`src/rtl/irq_controller_if.sv`:
```
// ---------------------------------------------------------------------------
// irq_controller_if
//   Bundles the signals between the interrupt controller and the core.
//   master : core / environment side (drives requests, masks, PC, MRET)
//   slave  : interrupt controller side (drives interrupt, vector, ISR state)
//   Signals:
//     irq_in, irq_enable   NUM_IRQ  request lines and per-line enable mask
//     gie                  1        global interrupt enable
//     boundary             1        core is at an instruction start
//     mret                 1        MRET commits this cycle
//     pc_new               16       current program counter
//     interrupt            1        take interrupt this cycle
//     isr_target           16       vector of the selected line
//     isr_return           16       saved return address
//     in_isr               1        ISR active
//     irq_cause            CW       index of the line taken last
//     irq_pending          NUM_IRQ  latched pending bits
// ---------------------------------------------------------------------------
interface irq_controller_if #(
    parameter int NUM_IRQ = 4
);
    localparam int CW = (NUM_IRQ > 1) ? $clog2(NUM_IRQ) : 1;

    logic [NUM_IRQ-1:0] irq_in;
    logic [NUM_IRQ-1:0] irq_enable;
    logic               gie;
    logic               boundary;
    logic               mret;
    logic [15:0]        pc_new;
    logic               interrupt;
    logic [15:0]        isr_target;
    logic [15:0]        isr_return;
    logic               in_isr;
    logic [CW-1:0]      irq_cause;
    logic [NUM_IRQ-1:0] irq_pending;

    modport master (
        output irq_in, irq_enable, gie, boundary, mret, pc_new,
        input  interrupt, isr_target, isr_return, in_isr, irq_cause, irq_pending
    );

    modport slave (
        input  irq_in, irq_enable, gie, boundary, mret, pc_new,
        output interrupt, isr_target, isr_return, in_isr, irq_cause, irq_pending
    );
endinterface

```
`src/rtl/irq_controller.sv`:
```
// ---------------------------------------------------------------------------
// irq_controller
//   Latches rising edges on the interrupt lines, picks the lowest-index
//   enabled pending line and, at an instruction boundary, requests the core
//   to jump to that line's vector. Captures the return PC and blocks further
//   interrupts until MRET commits (no nesting).
//
//   Ports:
//     clk    in   clock, rising edge
//     reset  in   asynchronous, active-low reset
//     bus    slave modport of irq_controller_if (see that file)
//
//   Optional build macro:
//     IRQCTRL_SYNC_EN  adds a 2-flop synchronizer (reset to ones) on each
//                      irq_in line ahead of edge detection (+2 cycles).
// ---------------------------------------------------------------------------
module irq_controller #(
    parameter int          NUM_IRQ       = 4,
    parameter logic [15:0] VECTOR_BASE   = 16'h0100,
    parameter logic [15:0] VECTOR_STRIDE = 16'h0010
) (
    input  logic              clk,
    input  logic              reset,
    irq_controller_if.slave   bus
);
    localparam int CW = (NUM_IRQ > 1) ? $clog2(NUM_IRQ) : 1;

    typedef enum logic {IDLE = 1'b0, ACTIVE = 1'b1} state_t;

    state_t             state_q, state_d;
    logic [NUM_IRQ-1:0] prev_q, prev_d;
    logic [NUM_IRQ-1:0] pending_q, pending_d;
    logic [15:0]        ret_q, ret_d;
    logic [CW-1:0]      cause_q, cause_d;

    logic [NUM_IRQ-1:0] irq_s;
    logic [NUM_IRQ-1:0] rise;
    logic [NUM_IRQ-1:0] qualified;
    logic [NUM_IRQ-1:0] clear_mask;
    logic [CW-1:0]      sel;
    logic               take;
    logic               in_isr;

    // -----------------------------------------------------------------------
    // Input conditioning
    // -----------------------------------------------------------------------
`ifdef IRQCTRL_SYNC_EN
    logic [NUM_IRQ-1:0] sync1_q, sync1_d;
    logic [NUM_IRQ-1:0] sync2_q, sync2_d;

    always_comb begin
        sync1_d = bus.irq_in;
        sync2_d = sync1_q;
    end

    // Reset to ones so a line already high at reset release looks "old".
    always_ff @(posedge clk or negedge reset) begin
        if (!reset) begin
            sync1_q <= '1;
            sync2_q <= '1;
        end else begin
            sync1_q <= sync1_d;
            sync2_q <= sync2_d;
        end
    end

    assign irq_s = sync2_q;
`else
    assign irq_s = bus.irq_in;
`endif

    // -----------------------------------------------------------------------
    // Edge detect, priority select, vector
    // -----------------------------------------------------------------------
    assign rise      = irq_s & ~prev_q;
    assign qualified = pending_q & bus.irq_enable;

    // NOTE: every signal written in a combinational block gets a default
    // first; a path that leaves it unassigned would infer a latch.
    always_comb begin
        sel = '0;
        // Scan high to low so the lowest qualifying index wins.
        for (int i = NUM_IRQ - 1; i >= 0; i--) begin
            if (qualified[i]) sel = CW'(i);
        end
    end

    // 16-bit context: the vector wraps modulo 2^16.
    assign bus.isr_target = VECTOR_BASE + 16'(sel) * VECTOR_STRIDE;

    // -----------------------------------------------------------------------
    // FSM: state register
    // -----------------------------------------------------------------------
    // NOTE: sequential state uses non-blocking assignments so every flop
    // samples the pre-edge values, independent of block ordering.
    always_ff @(posedge clk or negedge reset) begin
        if (!reset) state_q <= IDLE;
        else        state_q <= state_d;
    end

    // -----------------------------------------------------------------------
    // FSM: next-state logic
    // -----------------------------------------------------------------------
    always_comb begin
        state_d = state_q;
        unique case (state_q)
            IDLE:   if (take)     state_d = ACTIVE;
            ACTIVE: if (bus.mret) state_d = IDLE;
            default:              state_d = IDLE;
        endcase
    end

    // -----------------------------------------------------------------------
    // FSM: outputs
    // -----------------------------------------------------------------------
    always_comb begin
        in_isr = (state_q == ACTIVE);
        take   = bus.boundary & bus.gie & ~in_isr & (|qualified);
    end

    assign bus.interrupt = take;
    assign bus.in_isr    = in_isr;

    // -----------------------------------------------------------------------
    // Datapath registers
    // -----------------------------------------------------------------------
    always_comb begin
        clear_mask = take ? (NUM_IRQ'(1) << sel) : '0;
        prev_d     = irq_s;
        // Set wins over clear: a fresh edge on the taken line stays pending.
        pending_d  = (pending_q & ~clear_mask) | rise;
        ret_d      = take ? bus.pc_new : ret_q;
        cause_d    = take ? sel        : cause_q;
    end

    always_ff @(posedge clk or negedge reset) begin
        if (!reset) begin
            prev_q    <= '1;
            pending_q <= '0;
            ret_q     <= '0;
            cause_q   <= '0;
        end else begin
            prev_q    <= prev_d;
            pending_q <= pending_d;
            ret_q     <= ret_d;
            cause_q   <= cause_d;
        end
    end

    assign bus.isr_return  = ret_q;
    assign bus.irq_cause   = cause_q;
    assign bus.irq_pending = pending_q;

endmodule
```
`src/flat_wrapper.sv`:
```
// flat-port wrapper written by rule: the top's interface ports become plain ports
module irq_controller_flat 
#(
    parameter int          NUM_IRQ       = 4,
    parameter logic [15:0] VECTOR_BASE   = 16'h0100,
    parameter logic [15:0] VECTOR_STRIDE = 16'h0010
)
  (clk, reset, bus_irq_in, bus_irq_enable, bus_gie, bus_boundary, bus_mret, bus_pc_new, bus_interrupt, bus_isr_target, bus_isr_return, bus_in_isr, bus_irq_cause, bus_irq_pending);
  irq_controller_if #(.NUM_IRQ(NUM_IRQ)) bus_i ();
  input  logic clk;
  input  logic reset;
  input wire logic [$bits(bus_i.irq_in)-1:0] bus_irq_in;
  input wire logic [$bits(bus_i.irq_enable)-1:0] bus_irq_enable;
  input wire logic [$bits(bus_i.gie)-1:0] bus_gie;
  input wire logic [$bits(bus_i.boundary)-1:0] bus_boundary;
  input wire logic [$bits(bus_i.mret)-1:0] bus_mret;
  input wire logic [$bits(bus_i.pc_new)-1:0] bus_pc_new;
  output wire logic [$bits(bus_i.interrupt)-1:0] bus_interrupt;
  output wire logic [$bits(bus_i.isr_target)-1:0] bus_isr_target;
  output wire logic [$bits(bus_i.isr_return)-1:0] bus_isr_return;
  output wire logic [$bits(bus_i.in_isr)-1:0] bus_in_isr;
  output wire logic [$bits(bus_i.irq_cause)-1:0] bus_irq_cause;
  output wire logic [$bits(bus_i.irq_pending)-1:0] bus_irq_pending;
  assign bus_i.irq_in = bus_irq_in;
  assign bus_i.irq_enable = bus_irq_enable;
  assign bus_i.gie = bus_gie;
  assign bus_i.boundary = bus_boundary;
  assign bus_i.mret = bus_mret;
  assign bus_i.pc_new = bus_pc_new;
  assign bus_interrupt = bus_i.interrupt;
  assign bus_isr_target = bus_i.isr_target;
  assign bus_isr_return = bus_i.isr_return;
  assign bus_in_isr = bus_i.in_isr;
  assign bus_irq_cause = bus_i.irq_cause;
  assign bus_irq_pending = bus_i.irq_pending;
  irq_controller #(.NUM_IRQ(NUM_IRQ), .VECTOR_BASE(VECTOR_BASE), .VECTOR_STRIDE(VECTOR_STRIDE)) u_core (.clk(clk), .reset(reset), .bus(bus_i));
endmodule
```
`config.mk`:
```
export PLATFORM = ihp-sg13g2
export DESIGN_NAME = irq_controller_flat
export DESIGN_NICKNAME = d
export VERILOG_FILES = /design/src/rtl/irq_controller_if.sv /design/src/rtl/irq_controller.sv /design/src/flat_wrapper.sv
export SDC_FILE = /design/constraint.sdc
export NUM_CORES = 1
export LEC_CHECK = 0
export CELL_PAD_IN_SITES_DETAIL_PLACEMENT = 1
export CELL_PAD_IN_SITES_GLOBAL_PLACEMENT = 2
export CORE_MARGIN = 20
export CORE_UTILIZATION = 30
export CTS_CLUSTER_DIAMETER = 200
export DETAILED_ROUTE_END_ITERATION = 10
export DONT_BUFFER_PORTS = 1
export PLACE_DENSITY_LB_ADDON = 0.1
export SLEW_MARGIN = 20
export SYNTH_ARGS = -nofsm -noshare
export SYNTH_HDL_FRONTEND = slang
export SYNTH_SLANG_ARGS = --single-unit
```
`constraint.sdc`:
```
create_clock -name clk -period 0.8 [get_ports clk]
set_input_delay 0.04 -clock clk [delete_from_list [all_inputs] [get_ports clk]]
set_output_delay 0.04 -clock clk [all_outputs]
set_load 0.02 [all_outputs]
```
==> impl_results.md, run 1 <==
- Clock Latency Late Sink: 200 ps
- Metal2 wire length: 2.48 mm
- Mapped Area: 0.00213 mm^2
- RSZ-0062 raised after global routing: yes
- Hold Path Class: in2async
- Initial Util: 31.9%
- First-pass GRT wire length: 7.06 mm
- Htree depth: 2
- Final Hold Vio Count: 27
- Die Y-Extent: 124 um
- Detailed placement HPWL: 3.52 mm
- Finished Layout Cells: 147
- Top Layer Used: Metal4
- Sequential area share after synthesis: 62.2%
- Pre-Repair DR Iteration Count: 3
- Crit Path Max Fanout: 8
- Number of fill cells: 431
- Die Wd: 124 um
- GRT Overall Usage: 4.33%
- Kind of critical path: reg2reg
- Root Buffer: buf_4
- Core area: 0.00667 mm^2
- Seq cells post-synth: 27
- Post-Syn Area per Cell: 22.2 um^2
- Design Power: 3.45 mW
- Final min period: 917 ps
- Share of layout cells above drive strength 1: 25.9%
- Final period util: 115%
- WL Metal3: 2.27 mm
- Non-Filler Cell Area, Final: 0.00281 mm^2
- I/O pin count: 69
- Placed insts: 106
- Routed len/inst: 32.4 um
- Max cap viols: 0
- CTS Hold Bufs: 22
- Status: complete, but fails checks
- WL Metal4: 7 um
- Cell Area, Placed: 0.00218 mm^2
- Clock tree sinks: 27
- Final RePlAce weighted congestion: 0.537
- Worst Slack Setup Final: -117 ps
- F_max: 1.09 GHz
- Port Buffers: 0
- Mapped Cells: 96
- Vias in the first global route: 890
- ANT nets after route: 0
- Clk buf depth: 2
- Grt ovf: 0
- N_diodes: 0
- Max-fanout violation count: 0
- Yosys warns: 1
- Final wirelength: 4.76 mm
- Full die area: 0.0154 mm^2
- Crit start category: register
- DRC: 0
- Slew Viols, Final: 0
- Power Dens Cells: 1230 mW/mm^2
- CTS tree: done
- Number of setup violations in the final report: 22
- Arrival @ worst endpoint: 1000 ps
- Worst IR drop on VDD: 9650 uV
- Hold slack: -58.2 ps
- Tap Count: 0
- Largest net degree at the start of global routing: 28
- Area grow syn2layout: 31.8%
- CP Capture Type: register
- Clk slew on worst S/H paths: 50 ps
- Row count: 21
- Via count: 758
- TritonCTS Buffers: 5
- Measured slew at the worst slew-check pin: 152 ps
- Drt via density: 5.16
- Final Skew: 6.59 ps
- R2R setup slack: -120 ps
- Initial antenna violation count: 0
- CP Data Required Time: 880 ps
- Count of cell types in the netlist: 19
- Initial DRC count: 22
- P_leak: 254 nW
- Final #Nets: 175
- Worst rel slew slack: 93.9%
- Violated checks: hold timing, setup timing
==> placed cells by master, fill, tap and decap left out <==
master,Yosys,layout
mux2_1,8,8
buf_1,14,12
nand2_1,5,4
a21oi_1,3,3
nand4_1,1,1
buf_2,0,9
dfrbpq_2,0,4
inv_4,0,1
nand3_1,3,3
tielo,1,13
dlygate4sd3_1,0,22
and2_2,0,1
buf_4,0,6
a22oi_1,3,3
nor2_2,1,2
nand2b_1,2,2
mux2_2,9,9
and2_1,4,3
a21o_1,4,4
buf_8,1,5
inv_1,7,7
nand2_2,0,1
tiehi,1,1
dfrbpq_1,27,23
==> where the power goes <==
part | switching, mW | internal (mW)
clock network | 0.289 | 0.263
logic | 0.175 | 0.309
registers | 0.263 | 2.15
==> routing by layer <==
metal / global-route usage [%] / up-vias
Metal5: 0 / -
Metal4: 0 / 0
Metal1: - / 412
Metal3: 7.38 / 2
Metal2: 10.3 / 344
==> worst paths after layout <==
path / to / depth (start not counted) / start
max in group asynchronous: u_core.bus.isr_return[7] / 0 / reset
max reg2reg: u_core.bus.isr_return[12] / 6 / u_core.bus.irq_pending[0]
min in group clk: u_core.bus.irq_pending[1] / 2 / bus_irq_enable[1]
min: u_core.bus.isr_return[1] / 0 / reset
min reg2reg: u_core.bus.irq_pending[0] / 1 / u_core.prev_q[0]
max: u_core.bus.isr_return[12] / 6 / u_core.bus.irq_pending[0]
==> critical path, cell delays in order, from the launching register on <==
cell	delay [ps]
dfrbpq_2	190
a22oi_1	110
nand2_1	70
and2_2	130
buf_8	100
buf_2	80
mux2_1	130
==> stage by stage <==
step / hold WS [ps] / worst slack, ps / TNS (ps) / utilization, %
final: -58.2 / -117 / -1610 / 42.1
after global routing: -72.6 / -174 / -2790 / 42.1
after CTS: -55.6 / -127 / -1710 / 41.2
after detailed placement: 92.6 / -123 / -1720 / 32.7
after global placement: 92.3 / -96.8 / -1350 / 32.7
after floorplan: 90.8 / -125 / -1660 / -
==> registers in the layout, summed over array words and instances, names as in the netlist <==
register,count
u_core.prev_q,4
u_core.bus.in_isr,1
u_core.bus.isr_return,16
u_core.bus.irq_pending,4
u_core.bus.irq_cause,2
==> synthesized netlist by cell type <==
cell type  count  area, um^2
buf_16         1        45.4
nand2b_1       2        18.1
a21oi_1        3        27.2
dfrbpq_1      27        1320
nor2_1         1        7.26
and2_1         4        36.3
nor2_2         1        10.9
a21o_1         4        50.8
nand4_1        1        10.9
a22oi_1        3        32.5
tiehi          1        7.26
mux2_2         9         180
nand3_1        3        27.2
buf_1         14         102
inv_1          7        38.1
mux2_1         8         145
buf_8          1        23.6
tielo          1        7.26
nand2_1        5        36.3
==> area by class of cell <==
class | count | area (um^2) | area share (%)
clock buffer | 7 | 87.1 | 3.10
clock inverter | 1 | 5.44 | 0.194
inverter | 7 | 43.5 | 1.55
multi-input combinational | 44 | 591 | 21.1
sequential | 27 | 1330 | 47.4
tie | 14 | 102 | 3.62
timing repair buffer | 47 | 646 | 23.0
==> cells by family after synthesis <==
group                  synth area share [%]
DFF                                    62.2
buffers and inverters                  9.80
other                                 0.682
AOI/OAI and AO/OA                      5.20
muxes                                  15.3
and+or+nand+nor                        6.91
==> timing repair <==
item | in CTS | in global routing
setup endpoints to repair | 22 | 24
pin swaps | 10 | 5
gates resized for setup | 12 | 13
hold endpoints to repair | 52 | 27
setup buffers | 9 | 5
No activity file was read; power rests on OpenSTA's default activity.
==> inputs of run 2 (changes only) <==
Settings changed: CORE_UTILIZATION 30 to 34, SETUP_SLACK_MARGIN set to 0.02.
==> impl_results.md, run 2 (synthesized netlist as in run 1, its figures left out) <==
- Number of fill cells: 379 (-12%)
- WL Metal4: 12 um (+71%)
- Placed insts: 107 (+0.94%)
- Worst IR drop on VDD: 11,300 uV (+17%)
- Clk slew on worst S/H paths: 50 ps (about the same)
- Kind of critical path: reg2reg
- CTS tree: done
- Worst rel slew slack: 93.8% (-0.13 points)
- WL Metal3: 2.04 mm (-10%)
- Setup tns final: -1930 ps (-318 ps)
- ANT nets after route: 0 (unchanged)
- Die Y-Extent: 119 um (-4.1%)
- Port Buffers: 0 (unchanged)
- Status: complete, but fails checks
- Tap Count: 0 (unchanged)
- RSZ-0062 raised after global routing: yes
- Measured slew at the worst slew-check pin: 155 ps (+3.35 ps)
- Detailed placement HPWL: 3.57 mm (+1.6%)
- Crit start category: register
- Largest register FFs: 16 (unchanged)
- Final #Nets: 178 (+1.7%)
- I/O pin count: 69 (unchanged)
- Crit Path Max Fanout: 6 (-2)
- Clock Latency Late Sink: 200 ps (about the same)
- Worst Slack Setup Final: -107 ps (+9.45 ps)
- Most common cell after layout, fill and taps aside: dfrbpq_1
- CP Data Required Time: 880 ps (about the same)
- CTS Hold Bufs: 22 (unchanged)
- Pre-Repair DR Iteration Count: 3 (unchanged)
- Final Skew: 6.36 ps (-0.232 ps)
- DRC: 0 (unchanged)
- Routed len/inst: 33.3 um (+2.8%)
- Via count: 763 (+0.66%)
- Slew Viols, Final: 0 (unchanged)
- Row count: 20 (-4.8%)
- Clock tree sinks: 27 (unchanged)
- Vias in the first global route: 872 (-2.0%)
- P_leak: 204 nW (-20%)
- Final wirelength: 4.96 mm (+4.2%)
- Final Hold Vio Count: 27 (unchanged)
- Final RePlAce weighted congestion: 0.548 (+1.9%)
- Number of setup violations in the final report: 22 (unchanged)
- N_diodes: 0 (unchanged)
- Die Wd: 119 um (-4.1%)
- Power Dens Cells: 1210 mW/mm^2 (-1.9%)
- Core area: 0.00595 mm^2 (-11%)
- CP Capture Type: register
- Root Buffer: buf_4
- Initial DRC count: 35 (+59%)
- Non-Filler Cell Area, Final: 0.00289 mm^2 (+3.1%)
- Layout Utilization: 48.6% (+6.5 points)
- Initial Util: 35.8% (+3.8 points)
- Hold slack: -63.4 ps (-5.19 ps)
- Violated checks: hold timing, setup timing
- Drt via density: 5.12 (-0.69%)
- F_max: 1.10 GHz (+1.0%)
- Largest net degree at the start of global routing: 28 (unchanged)
- Grt ovf: 0 (unchanged)
- GRT Overall Usage: 4.87% (+0.53 points)
- Initial antenna violation count: 0 (unchanged)
- Max cap viols: 0 (unchanged)
- Clk buf depth: 2 (unchanged)
- Most frequent cells in the layout: 23 x dfrbpq_1, 22 x dlygate4sd3_1, 13 x tielo, 13 x buf_1
- Arrival @ worst endpoint: 990 ps (about the same)
- First-pass GRT wire length: 7.01 mm (-0.72%)
- Share of layout cells above drive strength 1: 26.8% (+1.0 points)
- Final period util: 113% (-1.2 points)
- Final min period: 907 ps (-9.45 ps)
- Area grow syn2layout: 35.9%
- Cell Area, Placed: 0.00218 mm^2 (about the same)
- Htree depth: 2 (unchanged)
- Finished Layout Cells: 149 (+1.4%)
- Max-fanout violation count: 0 (unchanged)
- TritonCTS Buffers: 5 (unchanged)
- Hold Path Class: in2async
- Full die area: 0.0142 mm^2 (-8.1%)
- Metal2 wire length: 2.91 mm (+17%)
-- run 2: path summary, 6_finish.rpt --
kind / start / end / slack, ps / cells after the start
worst max-delay path: u_core.bus.irq_pending[0] / u_core.bus.irq_cause[0] / -110 / 6
worst min-delay path: reset / u_core.bus.isr_return[11] / -60 / 0
worst max register to register: u_core.bus.irq_pending[0] / u_core.bus.irq_cause[0] / -110 / 6
worst min register to register: u_core.prev_q[0] / u_core.bus.irq_pending[0] / 310 / 1
max in group asynchronous: reset / u_core.bus.isr_return[6] / 840 / 0
min in group clk: bus_irq_in[2] / u_core.bus.irq_pending[2] / 10 / 2
-- run 2: metrics by stage --
step	hold WS [ps]	setup WS, ps	power [mW]
after floorplan	90.8	-125	2.69
after global placement	92.8	-70.0	2.78
after detailed placement	92.9	-84.1	2.79
after CTS	-59.9	-111	3.46
after global routing	-78.6	-162	3.62
final	-63.4	-107	3.49
-- run 2: final cells by class --
cell class | instances | area, um^2 | share of cell area [%]
clock inverters | 1 | 5.44 | 0.188
multi-input cells | 44 | 597 | 20.6
clock buffers | 6 | 79.8 | 2.76
repair buffers | 50 | 728 | 25.2
flip-flops and latches | 27 | 1330 | 46.0
inverters | 7 | 50.8 | 1.76
tie cells | 14 | 102 | 3.51
-- run 2: layer usage --
layer / global-route usage [%] / vias to the layer above / part of all wire [%]
Metal1: - / 417 / -
Metal2: 13.2 / 342 / 59
Metal3: 7.11 / 4 / 41
Metal4: 0 / 0 / 0.24
Metal5: 0 / - / 0
-- run 2: critical path, cell delays in order, from the launching register on --
cell	delay, ps
dfrbpq_2	190
a22oi_1	110
nand2_1	70
and2_2	120
buf_8	90
buf_2	80
mux2_1	140
-- run 2: report_power, final --
group          total [mW]  switching (mW)  internal [mW]
sequential           2.41           0.263           2.15
clock               0.540           0.291          0.249
combinational       0.534           0.193          0.341
total                3.49           0.747           2.74
-- run 2: what timing repair did --
action	in CTS	in global routing
endpoints found under the setup margin	22	25
resized for setup	16	13
pin swaps	6	4
setup buffers	11	4
hold endpoints to repair	50	27
